The PDK used here is ASAP7 with modified .lib files: the timing, capacitance and power values were changed, while the .lef, .gds and wire RC files are unchanged. All results below are for the modified .lib, and differ from what the original PDK gives.

$ cat config.mk
export PLATFORM = asap7
export DESIGN_NAME = mux_rr_arbiter
export DESIGN_NICKNAME = d
export VERILOG_FILES = /design/src/rtl/arb_pkg.sv /design/src/rtl/hold_counter.sv /design/src/rtl/mux_rr_arbiter.sv
export SDC_FILE = /design/constraint.sdc
export NUM_CORES = 1
export LEC_CHECK = 0
export BUFFER_PORTS_ARGS = -buffer_cell BUFx4_ASAP7_75t_R
export CORE_ASPECT_RATIO = 0.75
export CORE_UTILIZATION = 55
export CORNER = WC
export CTS_CLUSTER_DIAMETER = 10
export DETAILED_ROUTE_END_ITERATION = 12
export HOLD_SLACK_MARGIN = 15.0
export PLACE_DENSITY = 0.76
export SETUP_SLACK_MARGIN = 40.0
export SLEW_MARGIN = 20
export SYNTH_ARGS = -nofsm -noshare
export SYNTH_HDL_FRONTEND = slang
export SYNTH_HIERARCHICAL = 1
export SYNTH_MINIMUM_KEEP_SIZE = 0
export SYNTH_SLANG_ARGS = --single-unit
export WC_NLDM_LIB_FILES = /design/modified/asap7sc7p5t_AO_RVT_SS_nldm_211120.lib /design/modified/asap7sc7p5t_INVBUF_RVT_SS_nldm_220122.lib /design/modified/asap7sc7p5t_OA_RVT_SS_nldm_211120.lib /design/modified/asap7sc7p5t_SIMPLE_RVT_SS_nldm_211120.lib /design/modified/asap7sc7p5t_SEQ_RVT_SS_nldm_220123.lib
$ cat constraint.sdc
# times in ps, capacitances in fF
create_clock -name clk -period 454 [get_ports clk]
set_clock_uncertainty 20 [all_clocks]
set_input_delay 22.7 -clock clk [delete_from_list [all_inputs] [get_ports clk]]
set_output_delay 22.7 -clock clk [all_outputs]
set_load 1 [all_outputs]
$ cat src/rtl/arb_pkg.sv
// Shared arbiter definitions: requester count, select width, FSM encoding and the
// round-robin search helper.
package arb_pkg;

    localparam int NUM_REQ = 4;
    localparam int SEL_W   = 2;

    typedef enum logic {
        IDLE  = 1'b0,
        GRANT = 1'b1
    } state_e;

    typedef struct packed {
        logic             valid;
        logic [SEL_W-1:0] idx;
    } pick_t;

    // Walk from the farthest offset back to ptr so the closest set bit is the one kept.
    function automatic pick_t rr_pick(input logic [NUM_REQ-1:0] req,
                                      input logic [SEL_W-1:0]   ptr);
        pick_t            p;
        logic [SEL_W-1:0] idx;
        p = '0;
        for (int k = NUM_REQ - 1; k >= 0; k--) begin
            idx = ptr + SEL_W'(k);
            if (req[idx]) begin
                p.valid = 1'b1;
                p.idx   = idx;
            end
        end
        return p;
    endfunction

endpackage

$ cat src/rtl/hold_counter.sv
// Saturating up-counter that times how long the current grant has been held.
// Synchronous active-high reset; clear has priority over enable.
module hold_counter #(
    parameter int CNT_W = 4
) (
    input  logic             clk,
    input  logic             reset,
    input  logic             clear,
    input  logic             enable,
    input  logic [CNT_W-1:0] max_val,
    output logic [CNT_W-1:0] cnt
);

    logic [CNT_W-1:0] cnt_q, cnt_d;

    always_comb begin
        cnt_d = cnt_q;
        if (clear) begin
            cnt_d = '0;
        end else if (enable && (cnt_q < max_val)) begin
            cnt_d = cnt_q + CNT_W'(1);
        end
    end

    always_ff @(posedge clk) begin
        if (reset) begin
            cnt_q <= '0;
        end else begin
            cnt_q <= cnt_d;
        end
    end

    assign cnt = cnt_q;

endmodule

$ cat src/rtl/mux_rr_arbiter.sv
// Round-robin arbiter driving the select of a shared 4:1 mux, with a grant hold counter.
// Define ARB_TIMEOUT_EN to preempt an owner that reaches HOLD_MAX while others wait.
//
// state | meaning
// IDLE  | no owner; arbitrate req from ptr on the next edge
// GRANT | owner = sel; held until its req drops (or timeout preemption)
module mux_rr_arbiter
    import arb_pkg::*;
#(
    parameter int HOLD_MAX = 15,
    parameter int CNT_W    = 4
) (
    input  logic               clk,
    input  logic               reset,
    input  logic [NUM_REQ-1:0] req,
    output logic [NUM_REQ-1:0] gnt,
    output logic [SEL_W-1:0]   sel,
    output logic               busy,
    output logic [CNT_W-1:0]   hold_cnt
);

    state_e             state_q, state_d;
    logic [SEL_W-1:0]   ptr_q, ptr_d;
    logic [SEL_W-1:0]   sel_q, sel_d;
    logic [NUM_REQ-1:0] gnt_q, gnt_d;
    logic               hold_en;
    logic               timeout;
    pick_t              pick;

    assign pick = rr_pick(req, ptr_q);

`ifdef ARB_TIMEOUT_EN
    assign timeout = (hold_cnt == CNT_W'(HOLD_MAX)) && ((req & ~gnt_q) != '0);
`else
    assign timeout = 1'b0;
`endif

    always_comb begin
        state_d = state_q;
        ptr_d   = ptr_q;
        sel_d   = sel_q;
        gnt_d   = gnt_q;
        hold_en = 1'b0;
        case (state_q)
            IDLE: begin
                if (pick.valid) begin
                    state_d = GRANT;
                    gnt_d   = NUM_REQ'(1) << pick.idx;
                    sel_d   = pick.idx;
                end
            end
            GRANT: begin
                if (!req[sel_q] || timeout) begin
                    state_d = IDLE;
                    gnt_d   = '0;
                    ptr_d   = sel_q + SEL_W'(1);
                end else begin
                    hold_en = 1'b1;
                end
            end
            default: begin
                state_d = IDLE;
                gnt_d   = '0;
            end
        endcase
    end

    always_ff @(posedge clk) begin
        if (reset) begin
            state_q <= IDLE;
            ptr_q   <= '0;
            sel_q   <= '0;
            gnt_q   <= '0;
        end else begin
            state_q <= state_d;
            ptr_q   <= ptr_d;
            sel_q   <= sel_d;
            gnt_q   <= gnt_d;
        end
    end

    // Cleared whenever the grant is not continuing, so every new grant starts at 0.
    hold_counter #(
        .CNT_W (CNT_W)
    ) u_hold_counter (
        .clk     (clk),
        .reset   (reset),
        .clear   (!hold_en),
        .enable  (hold_en),
        .max_val (CNT_W'(HOLD_MAX)),
        .cnt     (hold_cnt)
    );

    assign gnt  = gnt_q;
    assign sel  = sel_q;
    assign busy = (state_q == GRANT);

endmodule

$ cat asap7_excerpts/config.mk
# From asap7/config.mk (excerpt)
# A value set with ?= is a default, which the design's own settings replace.
export DONT_USE_CELLS          = *x1p*_ASAP7* *xp*_ASAP7*
export DONT_USE_CELLS          += SDF* ICG*
export PLACE_DENSITY ?= 0.60
export MIN_ROUTING_LAYER       ?= M2
export MIN_CLK_ROUTING_LAYER   ?= M4
export MAX_ROUTING_LAYER       ?= M7
$ cat asap7_excerpts/tech.lef
# From asap7/lef/asap7_tech_1x_201209.lef (excerpt)
LAYER M2
  TYPE ROUTING ;
  DIRECTION HORIZONTAL ;
  WIDTH 0.018 ;
  PITCH 0.045 0.036 ;
END M2
LAYER M3
  TYPE ROUTING ;
  DIRECTION VERTICAL ;
  PITCH 0.036 ;
  WIDTH 0.018 ;
END M3
LAYER M4
  TYPE ROUTING ;
  DIRECTION HORIZONTAL ;
  PITCH 0.048 ;
  WIDTH 0.024 ;
END M4
LAYER M5
  TYPE ROUTING ;
  DIRECTION VERTICAL ;
  PITCH 0.048 ;
  WIDTH 0.024 ;
END M5
LAYER M6
  TYPE ROUTING ;
  DIRECTION HORIZONTAL ;
  PITCH 0.064 ;
  WIDTH 0.032 ;
END M6
LAYER M7
  TYPE ROUTING ;
  DIRECTION VERTICAL ;
  PITCH 0.064 ;
  WIDTH 0.032 ;
  TYPE ROUTING ;
  DIRECTION VERTICAL ;
END M7
# From asap7/lef/asap7sc7p5t_28_R_1x_220121a.lef (excerpt)
SITE asap7sc7p5t
  CLASS CORE ;
  SIZE 0.054 BY 0.270 ;
END asap7sc7p5t
$ cat asap7_excerpts/setRC.tcl
# From asap7/setRC.tcl (excerpt)
# kohm/um and fF/um, for estimates until the routed wires are extracted.
set_layer_rc -layer M2 -resistance 4.62311E-02 -capacitance 1.84542E-01
set_layer_rc -layer M3 -resistance 3.63251E-02 -capacitance 1.53955E-01
set_layer_rc -layer M4 -resistance 2.03083E-02 -capacitance 1.89434E-01
set_layer_rc -layer M5 -resistance 1.93005E-02 -capacitance 1.71593E-01
set_layer_rc -layer M6 -resistance 1.18619E-02 -capacitance 1.76146E-01
set_layer_rc -layer M7 -resistance 1.25311E-02 -capacitance 1.47030E-01
set_wire_rc -signal -resistance 3.23151E-02 -capacitance 1.73323E-01
set_wire_rc -clock -resistance 5.13971E-02 -capacitance 1.44549E-01
$ cat asap7_excerpts/modified/cells.lib
/* modified .lib: these are not the original PDK's values */
/* Excerpt of the modified library that the flow read. It holds, for a selection of cell families,
   the type with the most instances after synthesis (run 1). It also covers part of the worst setup
   path after synthesis (run 1). Delay tables are given for some arcs of that path, cut to the rows
   and columns near its slews and loads. Where several tables fit an arc's edges, the slowest sets
   its delay; tables that set no delay on this path are left out. Further tables are examples, with
   their first few index points only. Units and nominal conditions, the same in each file, are given
   once. Everything else is left out. */
/* /design/modified/asap7sc7p5t_AO_RVT_SS_nldm_211120.lib (modified) */
library (asap7sc7p5t_AO_RVT_SS_nldm_211120) {
  delay_model : table_lookup;
  capacitive_load_unit (1,ff);
  leakage_power_unit : "1pW";
  time_unit : "1ps";
  voltage_unit : "1V";
  nom_voltage : 0.63;
  lu_table_template (delay_template_7x7_x1) {
    variable_1 : input_net_transition;
    variable_2 : total_output_net_capacitance;
  }
  power_lut_template (power_template_7x7_x1) {
    variable_1 : input_transition_time;
    variable_2 : total_output_net_capacitance;
  }
  cell (AO21x1_ASAP7_75t_R) {
    area : 0.08748;
    pin (Y) {
      direction : output;
      function : "(A1 * A2) + (B)";
      max_capacitance : 46.08;
      timing () {
        related_pin : "B";
        timing_sense : positive_unate;
        timing_type : combinational;
        when : "(!A1 * A2)";
        cell_fall (delay_template_7x7_x1) {
          index_1 ("10, 20, 40");
          index_2 ("0.72, 1.44");
          values ( \
            "32.5565, 37.1781", \
            "34.9007, 39.5338", \
            "39.6074, 44.2429" \
          );
        }
      }
    }
    pin (A1) {
      direction : input;
      capacitance : 0.42704;
    }
    pin (A2) {
      direction : input;
      capacitance : 0.438449;
    }
    pin (B) {
      direction : input;
      capacitance : 0.439187;
    }
  }
  cell (AOI21x1_ASAP7_75t_R) {
    area : 0.11664;
    leakage_power () {
      value : 741.596;
    }
    pin (Y) {
      direction : output;
      function : "(!A1 * !B) + (!A2 * !B)";
      max_capacitance : 23.04;
      internal_power () {
        related_pin : "B";
        when : "(!A1 * !A2)";
        rise_power (power_template_7x7_x1) {
          index_1 ("5, 10, 20");
          index_2 ("0.36, 0.72, 1.44");
          values ( \
            "0.1846, 0.18686, 0.189059", \
            "0.181418, 0.182617, 0.185729", \
            "0.177747, 0.178927, 0.180302" \
          );
        }
      }
    }
    pin (A1) {
      direction : input;
      capacitance : 0.854443;
    }
    pin (A2) {
      direction : input;
      capacitance : 0.734842;
    }
    pin (B) {
      direction : input;
      capacitance : 0.88507;
    }
  }
}
/* /design/modified/asap7sc7p5t_INVBUF_RVT_SS_nldm_220122.lib (modified) */
library (asap7sc7p5t_INVBUF_RVT_SS_nldm_211120) {
  lu_table_template (delay_template_7x7_x1) {
    variable_1 : input_net_transition;
    variable_2 : total_output_net_capacitance;
  }
  cell (BUFx6f_ASAP7_75t_R) {
    area : 0.1458;
    leakage_power () {
      value : 2376.24;
    }
    pin (Y) {
      direction : output;
      function : "A";
      max_capacitance : 184.32;
      timing () {
        related_pin : "A";
        timing_sense : positive_unate;
        timing_type : combinational;
        cell_fall (delay_template_7x7_x1) {
          index_1 ("20, 40, 80");
          index_2 ("2.88, 5.76");
          values ( \
            "21.6061, 24.1444", \
            "26.7666, 29.3222", \
            "34.3655, 37.1132" \
          );
        }
      }
    }
    pin (A) {
      direction : input;
      capacitance : 0.805853;
    }
  }
  cell (INVx1_ASAP7_75t_R) {
    area : 0.04374;
    leakage_power () {
      value : 311.15;
    }
    pin (Y) {
      direction : output;
      function : "!A";
      max_capacitance : 46.08;
    }
    pin (A) {
      direction : input;
      capacitance : 0.399349;
    }
  }
  cell (INVx2_ASAP7_75t_R) {
    area : 0.05832;
    pin (Y) {
      direction : output;
      function : "!A";
      max_capacitance : 92.16;
      timing () {
        related_pin : "A";
        timing_sense : negative_unate;
        timing_type : combinational;
        cell_fall (delay_template_7x7_x1) {
          index_1 ("40, 80, 160");
          index_2 ("1.44, 2.88, 5.76");
          values ( \
            "11.7902, 15.7545, 21.742", \
            "15.916, 21.5493, 29.8815", \
            "21.4183, 29.1787, 40.893" \
          );
        }
      }
    }
    pin (A) {
      direction : input;
      capacitance : 0.765458;
    }
  }
}
/* /design/modified/asap7sc7p5t_OA_RVT_SS_nldm_211120.lib (modified) */
library (asap7sc7p5t_OA_RVT_SS_nldm_211120) {
  lu_table_template (delay_template_7x7_x1) {
    variable_1 : input_net_transition;
    variable_2 : total_output_net_capacitance;
  }
  power_lut_template (power_template_7x7_x1) {
    variable_1 : input_transition_time;
    variable_2 : total_output_net_capacitance;
  }
  cell (OA211x2_ASAP7_75t_R) {
    area : 0.11664;
    leakage_power () {
      value : 965.23;
    }
    pin (Y) {
      direction : output;
      function : "(A1 * B * C) + (A2 * B * C)";
      max_capacitance : 92.16;
      timing () {
        related_pin : "C";
        timing_sense : positive_unate;
        timing_type : combinational;
        when : "(A1 * A2 * B)";
        cell_fall (delay_template_7x7_x1) {
          index_1 ("5, 10, 20");
          index_2 ("1.44, 2.88");
          values ( \
            "55.8607, 62.2382", \
            "57.4581, 63.8026", \
            "60.8584, 67.2134" \
          );
        }
      }
      internal_power () {
        related_pin : "C";
        when : "(!A1 * A2 * B)";
        rise_power (power_template_7x7_x1) {
          index_1 ("5, 10, 20");
          index_2 ("1.44, 2.88, 5.76");
          values ( \
            "0.214864, 0.220495, 0.2285", \
            "0.213854, 0.219501, 0.227581", \
            "0.212075, 0.21817, 0.226137" \
          );
        }
      }
    }
    pin (A1) {
      direction : input;
      capacitance : 0.434417;
    }
    pin (A2) {
      direction : input;
      capacitance : 0.462147;
    }
    pin (B) {
      direction : input;
      capacitance : 0.350344;
    }
    pin (C) {
      direction : input;
      capacitance : 0.36015;
    }
  }
}
/* /design/modified/asap7sc7p5t_SIMPLE_RVT_SS_nldm_211120.lib (modified) */
library (asap7sc7p5t_SIMPLE_RVT_SS_nldm_211120) {
  lu_table_template (delay_template_7x7_x1) {
    variable_1 : input_net_transition;
    variable_2 : total_output_net_capacitance;
  }
  cell (AND2x2_ASAP7_75t_R) {
    area : 0.08748;
    leakage_power () {
      value : 1129.23;
    }
    pin (Y) {
      direction : output;
      function : "(A * B)";
      max_capacitance : 92.16;
      timing () {
        related_pin : "A";
        timing_sense : positive_unate;
        timing_type : combinational;
        cell_rise (delay_template_7x7_x1) {
          index_1 ("5, 10, 20");
          index_2 ("1.44, 2.88, 5.76");
          values ( \
            "28.3316, 34.0124, 44.018", \
            "29.7593, 35.4373, 45.4499", \
            "32.3821, 38.0424, 48.0519" \
          );
        }
      }
    }
    pin (A) {
      direction : input;
      capacitance : 0.393796;
    }
    pin (B) {
      direction : input;
      capacitance : 0.431541;
    }
  }
  cell (NAND2x1_ASAP7_75t_R) {
    area : 0.08748;
    leakage_power () {
      value : 673.134;
    }
    pin (Y) {
      direction : output;
      function : "(!A) + (!B)";
      max_capacitance : 46.08;
      timing () {
        related_pin : "A";
        timing_sense : negative_unate;
        timing_type : combinational;
        cell_rise (delay_template_7x7_x1) {
          index_1 ("5, 10, 20");
          index_2 ("0.72, 1.44, 2.88");
          values ( \
            "9.81253, 12.9239, 19.0157", \
            "10.8904, 14.0285, 20.1455", \
            "13.2094, 16.3285, 22.4457" \
          );
        }
      }
    }
    pin (A) {
      direction : input;
      capacitance : 0.702923;
    }
    pin (B) {
      direction : input;
      capacitance : 0.702577;
    }
  }
  cell (NOR2x1_ASAP7_75t_R) {
    area : 0.08748;
    leakage_power () {
      value : 743.892;
    }
    pin (Y) {
      direction : output;
      function : "(!A * !B)";
      max_capacitance : 46.08;
      timing () {
        related_pin : "A";
        timing_sense : negative_unate;
        timing_type : combinational;
        cell_rise (delay_template_7x7_x1) {
          index_1 ("5, 10");
          index_2 ("0.72, 1.44");
          values ( \
            "10.3191, 13.7602", \
            "11.5268, 14.9934" \
          );
        }
      }
    }
    pin (A) {
      direction : input;
      capacitance : 0.977813;
    }
    pin (B) {
      direction : input;
      capacitance : 0.99388;
    }
  }
  cell (OR2x2_ASAP7_75t_R) {
    area : 0.08748;
    leakage_power () {
      value : 1256.16;
    }
    pin (Y) {
      direction : output;
      function : "(A) + (B)";
      max_capacitance : 92.16;
    }
    pin (A) {
      direction : input;
      capacitance : 0.463573;
    }
    pin (B) {
      direction : input;
      capacitance : 0.477085;
    }
  }
  cell (OR3x1_ASAP7_75t_R) {
    area : 0.08748;
    pin (Y) {
      direction : output;
      function : "(A) + (B) + (C)";
      max_capacitance : 46.08;
      timing () {
        related_pin : "B";
        timing_sense : positive_unate;
        timing_type : combinational;
        cell_fall (delay_template_7x7_x1) {
          index_1 ("20, 40");
          index_2 ("0.72, 1.44, 2.88");
          values ( \
            "46.988, 52.6736, 61.9728", \
            "51.471, 57.1716, 66.4313" \
          );
        }
      }
    }
    pin (A) {
      direction : input;
      capacitance : 0.538195;
    }
    pin (B) {
      direction : input;
      capacitance : 0.500685;
    }
    pin (C) {
      direction : input;
      capacitance : 0.501196;
    }
  }
  cell (TIEHIx1_ASAP7_75t_R) {
    area : 0.04374;
    leakage_power () {
      value : 0.394982;
    }
    pin (H) {
      direction : output;
      function : "1";
    }
  }
  cell (XOR2x2_ASAP7_75t_R) {
    area : 0.16038;
    leakage_power () {
      value : 1678.68;
    }
    pin (Y) {
      direction : output;
      function : "(A * !B) + (!A * B)";
      max_capacitance : 92.16;
      timing () {
        related_pin : "A";
        timing_sense : positive_unate;
        timing_type : combinational;
        when : "!B";
        cell_rise (delay_template_7x7_x1) {
          index_1 ("5, 10");
          index_2 ("1.44, 2.88");
          values ( \
            "22.3537, 26.4854", \
            "23.3393, 27.4622" \
          );
        }
      }
    }
    pin (A) {
      direction : input;
      capacitance : 0.728639;
    }
    pin (B) {
      direction : input;
      capacitance : 0.774994;
    }
  }
}
/* /design/modified/asap7sc7p5t_SEQ_RVT_SS_nldm_220123.lib (modified) */
library (asap7sc7p5t_SEQ_RVT_SS_nldm_220123) {
  lu_table_template (delay_template_7x7) {
    variable_1 : input_net_transition;
    variable_2 : total_output_net_capacitance;
  }
  power_lut_template (passive_power_template_7x1) {
    variable_1 : input_transition_time;
  }
  cell (DFFHQNx1_ASAP7_75t_R) {
    area : 0.2916;
    leakage_power () {
      value : 1479.67;
    }
    pin (QN) {
      direction : output;
      function : "IQN";
      max_capacitance : 46.08;
      timing () {
        related_pin : "CLK";
        timing_sense : non_unate;
        timing_type : rising_edge;
        cell_rise (delay_template_7x7) {
          index_1 ("5, 10");
          index_2 ("2.88, 5.76");
          values ( \
            "78.3612, 96.939", \
            "79.952, 98.5266" \
          );
        }
      }
    }
    pin (CLK) {
      direction : input;
      capacitance : 0.326046;
      internal_power () {
        when : "(!D * !QN)";
        fall_power (passive_power_template_7x1) {
          index_1 ("5, 10, 20");
          values ( \
            "0.685979, 0.682782, 0.676555" \
          );
        }
      }
    }
    pin (D) {
      direction : input;
      capacitance : 0.38305;
    }
    ff (IQN,IQNN) {
      clocked_on : "CLK";
      next_state : "!D";
    }
  }
}
Results with the modified .lib:
The excerpt's cells in the synthesized netlist (run 1) --
Cells by type:
- DFFHQNx1 | count 13, area 3.791 µm²
- INVx1 | count 13, area 0.569 µm²
- OA211x2 | count 10, area 1.166 µm²
- NAND2x1 | count 7, area 0.612 µm²
- AOI21x1 | count 6, area 0.700 µm²
- AO21x1 | count 6, area 0.525 µm²
- AND2x2 | count 4, area 0.350 µm²
- NOR2x1 | count 4, area 0.350 µm²
- XOR2x2 | count 3, area 0.481 µm²
- BUFx6f | count 3, area 0.437 µm²
- INVx2 | count 3, area 0.175 µm²
- OR2x2 | count 2, area 0.175 µm²
- OR3x1 | count 2, area 0.175 µm²
- TIEHIx1 | count 1, area 0.044 µm²
- other types (14) | count 27, area 3.412 µm²
- total | count 104, area 12.962 µm²

Cell delays on the worst setup path before layout (run 1) --
No wires, ideal clock.
Start of the path: kind register to register, clock arrival at the launching flip-flop 0.0 ps
Arc by arc:
- DFFHQNx1 | timing arc CLK->QN, edge in and out rise->rise, input transition 0.0 ps, load 3.21 fF, cell delay 78.9 ps
- INVx2 | timing arc A->Y, edge in and out rise->fall, input transition 55.7 ps, load 1.79 fF, cell delay 14.5 ps
- OA211x2 | timing arc C->Y, edge in and out fall->fall, input transition 15.1 ps, load 0.44 fF, cell delay 54.8 ps
- AO21x1 | timing arc B->Y, edge in and out fall->fall, input transition 19.6 ps, load 0.48 fF, cell delay 33.2 ps
- OR2x2 | timing arc B->Y, edge in and out fall->fall, input transition 13.9 ps, load 0.68 fF, cell delay 35.4 ps
- BUFx4f | timing arc A->Y, edge in and out fall->fall, input transition 14.3 ps, load 2.93 fF, cell delay 22.1 ps
- INVx1 | timing arc A->Y, edge in and out fall->rise, input transition 11.1 ps, load 1.48 fF, cell delay 11.8 ps
- OAI21x1 | timing arc B->Y, edge in and out rise->fall, input transition 17.3 ps, load 1.81 fF, cell delay 20.5 ps
- OR3x1 | timing arc B->Y, edge in and out fall->fall, input transition 25.7 ps, load 0.35 fF, cell delay 45.4 ps
- OA211x2 | timing arc C->Y, edge in and out fall->fall, input transition 15.9 ps, load 0.80 fF, cell delay 56.7 ps
- BUFx6f | timing arc A->Y, edge in and out fall->fall, input transition 21.5 ps, load 0.38 fF, cell delay 19.8 ps
End of the path: arrival 393.0 ps, data required time 427.6 ps, slack 34.5 ps

Results with the modified .lib:
==> results of run 1 <==
## worst min-delay path: stages
cell,delay (ps)
BUFx2,14
BUFx2,17
BUFx4,24
BUFx2,22
AOI211x1,12
## cells by family after synthesis
kind of cell | synth area share
AO/OA/AOI/OAI | 0.360
XOR/XNOR | 0.0371
buffers and inverters | 0.141
flip-flops | 0.292
other | 0.00337
AND/OR/NAND/NOR | 0.166
## placed cells by master (no fill, tap or decap), types with 2 or more instances in the layout
cell      Yosys  routed
BUFx4         0      16
DFFHQNx1     13      13
INVx1        13      12
TIEHIx1       1      11
OA211x2      10      10
NAND2x1       7       7
BUFx2         2       7
AO21x1        6       6
AOI21x1       6       6
AO32x1        5       5
BUFx6f        3       5
INVx2         3       4
NOR2x1        4       4
AND2x2        4       4
OA21x2        3       3
XOR2x2        3       3
OR2x2         2       2
OAI21x1       2       2
OR3x1         2       2
AND2x4        2       2
AOI211x1      2       2
## metrics by stage
step | power (mW) | instance area [um2] | setup WS [ps] | util | hold slack [ps]
floorplan | 0.0703 | 13.4 | 40.6 | - | -4.85
global placement | 0.0744 | 15.1 | 48.5 | 0.672 | 27.1
detailed placement | 0.0746 | 15.1 | 36.3 | 0.672 | 26.6
CTS | 0.0912 | 15.9 | 43.8 | 0.704 | 28.0
global route | 0.0952 | 16.2 | 32.9 | 0.717 | 32.1
finish | 0.0929 | 16.2 | 41.6 | 0.717 | 30.8
## what timing repair did
item                                    4_1_cts  5_1_grt
endpoints found under the setup margin        1        1
hold endpoints to repair                      9        0
resized for setup                             0        0
pin swaps                                     0        1
hold buffers                                  4        0
setup buffers                                 1        2
## power breakdown
part	total (mW)	internal, mW	leakage [nW]	switching [mW]
Clock	0.0159	0.00854	1.65	0.00737
Sequential	0.0479	0.0459	16.3	0.00194
Combinational	0.0291	0.0187	76.9	0.0103
## area by class of cell
type,instances,share of cell area
multi-input cells,64,0.452
flip-flops and latches,13,0.235
repair buffers,25,0.164
well taps,30,0.0542
inverters,16,0.0469
tie cells,11,0.0298
clock buffers,3,0.0135
clock inverters,1,0.00451
## metal layers
layer	global-route usage	wire, um	up-vias
M3	0.123	112	59
M1	-	-	402
M4	0.0368	28	15
M7	0	0	-
M2	0.142	93	521
M5	0.0252	7	0
M6	0	0	0
## flip-flops by register name, summed over array words and instances, names as in the netlist
signal	count
ptr_q	2
busy	1
u_hold_counter/cnt	4
gnt	4
sel	2
## cell usage after synthesis (all sizes together), types with 2 or more instances
| library cell | n |
|---|---|
| INV | 16 |
| DFFHQN | 13 |
| BUF | 10 |
| OA211 | 10 |
| NAND2 | 7 |
| AND2 | 6 |
| AO21 | 6 |
| AOI21 | 6 |
| AO32 | 5 |
| NOR2 | 4 |
| OA21 | 3 |
| XOR2 | 3 |
| AOI211 | 2 |
| OAI21 | 2 |
| OR2 | 2 |
| OR3 | 2 |
## worst max-delay path by stage
| stage | cells after the start | to | slack [ps] |
|---|---|---|---|
| 3_5_place_dp | 8 | u_hold_counter/cnt[3]$_SDFFE_PP0P_ | 36 |
| 6_report | 10 | u_hold_counter/cnt[0]$_SDFFE_PP0P_ | 42 |
| 3_3_place_gp | 8 | u_hold_counter/cnt[3]$_SDFFE_PP0P_ | 48 |
| 4_1_cts | 9 | u_hold_counter/cnt[3]$_SDFFE_PP0P_ | 44 |
| 2_1_floorplan | 10 | u_hold_counter/cnt[0]$_SDFFE_PP0P_ | 41 |
| 5_1_grt | 10 | u_hold_counter/cnt[0]$_SDFFE_PP0P_ | 33 |
==> run metrics, run 1 <==
GRT Total Usage=0.0664; R2R cell count=10; static leakage=about 95 nW; Max clock buf depth=2; proportion of layout cells with a drive suffix above 1=0.444; CTS clock-pin slew for the worst setup and hold paths=24 ps; fillcell total=between 100 and 150; RSZ-0062 raised after global routing=yes; Core ar.=22.5 um2; CTS H-Tree Depth=1; I/O Buffers=16; family with the most delay on the worst path=compound AO/OA/AOI/OAI gates; Yosys warnings=33; outcome=finished, final reports clean; startpoint types=flip-flop; CP peak stage delay=roughly 69 ps; site row count=15; Post-Syn Instances=about 100; critical path launch point=sel[0]$_SDFFE_PP0P_; TritonRoute pass-1 iters=2; antenna-violating nets left=0; DRT Wirelength=approximately 240 um; ranking of synthesized cells by area=DFFHQNx1 29%, OA211x2 9.0%, AOI21x1 5.4%; worst path arrival time=430 ps; setup tns final=0 ps; worst path bufs/invs=3; FF-to-FF Start=sel[0]$_SDFFE_PP0P_; Fin. Hold Viols=0; placed cell count=around 150; first-pass GRT wire length=around 380 um; peak supply drop=roughly 3200 uV; global placer's final weighted congestion=~0.50; layout net count=140; Sequential Area=around 3.8 um2; P per Cell Area=roughly 5800 mW/mm2; routed vias=approximately 1000; Worst R2R End=u_hold_counter/cnt[0]$_SDFFE_PP0P_; Rel. slew slack=0.713; TritonCTS clock tree=done; Starting Density=0.575; root buf cell=BUFx2; Routed wire per std cell=roughly 1.5 um; critical-path cell list=BUFx6f -> NAND2x1 -> OA211x2 -> AO21x1 -> OR2x2 -> INVx2 -> OAI21x1 -> BUFx6f -> OR3x1 -> OA211x2; sequential area share after synthesis=0.292; Antenna Cells=0; die area=approximately 47 um2; Period minus WS final=412 ps; Critical Path Slowest Stage Cell=DFFHQNx1; Hold Crit Start=reset; Die Ht=just over 6 um; DP HPWL=approximately 190 um; Num CTS Buffers=3; Finished Layout Cells=about 160; vias in the first global route=918; Final Max Slew Viols=0; Avg Inst Size Synth=between 0.1 and 0.15 um2; Multi-input gate area=roughly 7.3 um2; Synth top area share=0.292; # DRC=0; Tcrit/Tclk final=0.908; R2R Setup Slk=roughly 42 ps; max-cap violations=0; Hold Crit Depth=5; Hold/Removal Path Class=input port to flip-flop; # IOs=17; CTS sink cnt=13; post-synth top area cell=DFFHQNx1; synthesis-to-finish area growth=24.6%; Setup CP Type=flip-flop to flip-flop; fmax=2.42 GHz; Initial DRC Count=11; Main synth FF type=DFFHQNx1; pin count of the biggest net entering global routing=10; Slew @ Worst Pin=approximately 92 ps; Synth Register Bits=13; # setup viols final=0; ys async rst share=0; Die Wd=around 7.6 um; CP required=between 400 and 500 ps; vias per inst=just over 6; Max FO, Critical Path=5; total grt overflow=0; Cell variety after synth=28; WHS Endpoint=u_hold_counter/cnt[3]$_SDFFE_PP0P_; Setup crit end kind=flip-flop; worst skew pair latency=between 40 and 50 ps; Post-Syn Area=13.0 um2
(Power assumes the default switching activity.)
==> inputs of run 2 (changes only) <==
--- a/config.mk
+++ b/config.mk
@@ -5,14 +5,15 @@
 export SDC_FILE = /design/constraint.sdc
 export NUM_CORES = 1
 export LEC_CHECK = 0
+export ABC_AREA = 1
 export BUFFER_PORTS_ARGS = -buffer_cell BUFx4_ASAP7_75t_R
 export CORE_ASPECT_RATIO = 0.75
-export CORE_UTILIZATION = 55
+export CORE_UTILIZATION = 58
 export CORNER = WC
 export CTS_CLUSTER_DIAMETER = 10
 export DETAILED_ROUTE_END_ITERATION = 12
 export HOLD_SLACK_MARGIN = 15.0
-export PLACE_DENSITY = 0.76
+export PLACE_DENSITY = 0.78
 export SETUP_SLACK_MARGIN = 40.0
 export SLEW_MARGIN = 20
 export SYNTH_ARGS = -nofsm -noshare
Results with the modified .lib:
==> run metrics, run 2 <==
DRT Wirelength=289 um (was 242 um); Post-Syn Instances=164 (was 104); global placer's final weighted congestion=0.497 (was 0.499); Core ar.=29.7 um2 (was 22.5 um2); Max clock buf depth=2 (unchanged); Critical Path Slowest Stage Cell=DFFHQNx1 (unchanged); Setup crit end kind=flip-flop (unchanged); Die Wd=8.56 um (was 7.61 um); # IOs=17 (unchanged); Setup CP Type=flip-flop to flip-flop (unchanged); synthesis-to-finish area growth=14.1% (was 24.6%); Cell variety after synth=24 (was 28); Max FO, Critical Path=9 (was 5); startpoint types=flip-flop (unchanged); outcome=finished, final reports clean (unchanged); Commonest cells post-synth=46 x NAND2x1, 28 x INVx1, 17 x NAND3x1 (was 13 x DFFHQNx1, 13 x INVx1, 10 x OA211x2); Synth Register Bits=13 (unchanged); Starting Density=0.629 (was 0.575); critical-path cell list=INVx11 -> NAND2x1 -> NAND3x1 -> NAND2x1 -> INVx1 -> NAND2x2 -> NAND2x2 -> NAND2x2 -> OR2x2 -> NAND2x1 -> INVx2 (was BUFx6f -> NAND2x1 -> OA211x2 -> AO21x1 -> OR2x2 -> INVx2 -> OAI21x1 -> BUFx6f -> OR3x1 -> OA211x2); die area=59.2 um2 (was 47.2 um2); Compound-Gate Fraction of Synth Area=0.0881 (was 0.360); placed cell count=214 (was 152); Tcrit/Tclk final=0.733 (was 0.908); worst skew pair latency=42 ps (was 43 ps); worst path arrival time=340 ps (was 430 ps); sequential area share after synthesis=0.203 (was 0.292); global routing usage on M4=0.0245 (was 0.0368); Routed wire per std cell=1.31 um (was 1.48 um); RSZ-0062 raised after global routing=no (was yes); static leakage=118 nW (was 94.9 nW); max-cap violations=0 (unchanged); Hold Crit Start=reset (unchanged); Slew @ Worst Pin=161 ps (was 91.7 ps); vias per inst=5.26 (was 6.12); WHS Endpoint=u_hold_counter/cnt[0]$_SDFFE_PP0P_ (was u_hold_counter/cnt[3]$_SDFFE_PP0P_); Finished Cell Area=21.3 um2 (was 16.2 um2); M2 usage=0.146 (was 0.142); family with the most delay on the worst path=flip-flops (was compound AO/OA/AOI/OAI gates); TritonRoute pass-1 iters=2 (unchanged); post-synth top area cell=NAND2x1 (was DFFHQNx1); Placed Area=20.8 um2 (was 15.1 um2); first-pass GRT wire length=501 um (was 376 um); post-synthesis simple-gate area fraction=0.498 (was 0.166); total power=0.146 mW (was 0.0929 mW); DP Worst Slack=120 ps (was 36.3 ps); ys async rst share=0 (unchanged); Period minus WS final=333 ps (was 412 ps); R2R Setup Slk=121 ps (was 42 ps); total grt overflow=0 (unchanged); Rel. slew slack=0.497 (was 0.713); post-CTS sizing=0 (unchanged); site row count=17 (was 15); GRT busiest layer=M2 (unchanged); Die Ht=6.92 um (was 6.20 um); final hold slack=30.3 ps (was 30.8 ps); Worst R2R End=sel[0]$_SDFFE_PP0P_ (was u_hold_counter/cnt[0]$_SDFFE_PP0P_); Antenna Cells=0 (unchanged); TritonCTS clock tree=done (unchanged); CTS H-Tree Depth=1 (unchanged); commonest non-fill, non-tap cell in the layout=NAND2x1 (was BUFx4); routed vias=1163 (was 997); CTS clock-pin slew for the worst setup and hold paths=24 ps (about the same); R2R cell count=11 (was 10); Finished Layout Cells=221 (was 163); CTS sink cnt=13 (unchanged); Finished Core Util=0.718 (was 0.717); P per Cell Area=6850 mW/mm2 (was 5750 mW/mm2); root buf cell=BUFx2 (unchanged); fmax=3.01 GHz (was 2.42 GHz); DP HPWL=256 um (was 187 um); CP required=462 ps (was 472 ps); Final Max Slew Viols=0 (unchanged); xor-xnor portion of the synthesized cell area=0.0624 (was 0.0371); Hold/Removal Path Class=input port to flip-flop (unchanged); GRT Total Usage=0.0646 (was 0.0664); I/O Buffers=16 (unchanged); Fin. Hold Viols=0 (unchanged); Hold Crit Depth=6 (was 5); Num CTS Buffers=3 (unchanged); largest family of logic cells by synthesized area=simple AND/OR/NAND/NOR gates (was compound AO/OA/AOI/OAI gates); Post-Syn Area=18.7 um2 (was 13.0 um2); ranking of synthesized cells by area=NAND2x1 22%, DFFHQNx1 20%, NAND3x1 15% (was DFFHQNx1 29%, OA211x2 9.0%, AOI21x1 5.4%); Synth top area share=0.215 (was 0.292); Avg Inst Size Synth=0.114 um2 (was 0.125 um2); post-synthesis adder-cell area fraction=0 (unchanged); Yosys warnings=33 (unchanged); M3 Track Usage GR=0.131 (was 0.123); antenna-violating nets left=0 (unchanged); CP peak stage delay=136 ps (was 69 ps); most frequent cells in the layout=46 x NAND2x1, 28 x INVx1, 17 x NAND3x1 (was 16 x BUFx4, 13 x DFFHQNx1, 12 x INVx1); proportion of layout cells with a drive suffix above 1=0.305 (was 0.444); FF-to-FF Start=ptr_q[0]$_SDFFE_PP0P_ (was sel[0]$_SDFFE_PP0P_); setup tns final=0 ps (unchanged); layout net count=194 (was 140); worst setup margin=121 ps (was 41.6 ps); # DRC=0 (unchanged); vias in the first global route=1170 (was 918); most common cell in the netlist=NAND2x1; Initial DRC Count=24 (was 11); critical path launch point=ptr_q[0]$_SDFFE_PP0P_ (was sel[0]$_SDFFE_PP0P_); worst path bufs/invs=3 (unchanged); # setup viols final=0 (unchanged); Main synth FF type=DFFHQNx1 (unchanged); pin count of the biggest net entering global routing=10 (unchanged); peak supply drop=1940 uV (was 3190 uV)
## run 2: changes by cell type after synthesis, sizes merged, moves of 2 or more
cell | previous run | this run
AO21 | 6 | 2
OA211 | 10 | 1
AO32 | 5 | 0
AOI211 | 2 | 0
XOR2 | 3 | 6
OR3 | 2 | 0
BUF | 10 | 7
NAND2 | 7 | 59
NAND3 | 0 | 17
AND2 | 6 | 1
INV | 16 | 38
## run 2: what timing repair did
item                                    in CTS  in global routing
endpoints found under the setup margin       0                  0
hold buffers                                 3                  0
hold endpoints to repair                     7                  0
setup buffers                                0                  0
## run 2: layout make-up
type,instances,area [um2]
multi-input combinational,105,12.1
fill,154,8.40
sequential,13,3.79
inverter,38,1.94
timing repair buffer,19,1.85
tap,34,0.991
tie,8,0.350
clock buffer,4,0.292
## run 2: where the power goes
part	switching [mW]	internal (mW)
Clock	0.00686	0.00997
Sequential	0.00519	0.0517
Combinational	0.0360	0.0365
Total	0.0480	0.0981
## run 2: worst min-delay path, delay by kind of cell
family,cells,cell delay [ps]
buffers and inverters,4,61
and+or+nand+nor,2,28
## run 2: worst max-delay path by stage
stage | end | slack (ps) | cells past startpoint
after floorplan | u_hold_counter/cnt[1]$_SDFFE_PP0P_ | 176 | 11
after global placement | sel[0]$_SDFFE_PP0P_ | 129 | 11
after detailed placement | sel[0]$_SDFFE_PP0P_ | 120 | 11
after CTS | sel[0]$_SDFFE_PP0P_ | 120 | 11
after global routing | sel[0]$_SDFFE_PP0P_ | 108 | 11
final | sel[0]$_SDFFE_PP0P_ | 121 | 11
## run 2: cells by family (layout without fill, tap and decap cells)
group	Yosys count	after routing
AND/OR/NAND/NOR	83	83
buffers and inverters	45	61
AO/OA/AOI/OAI	15	15
flip-flops	13	13
XOR/XNOR	7	7
other	1	8
## run 2: layer usage
| metal | vias up | wire length [um] |
|---|---|---|
| M7 | - | 0 |
| M6 | 0 | 0 |
| M5 | 0 | 5 |
| M4 | 9 | 17 |
| M3 | 44 | 141 |
| M2 | 599 | 125 |
| M1 | 511 | - |
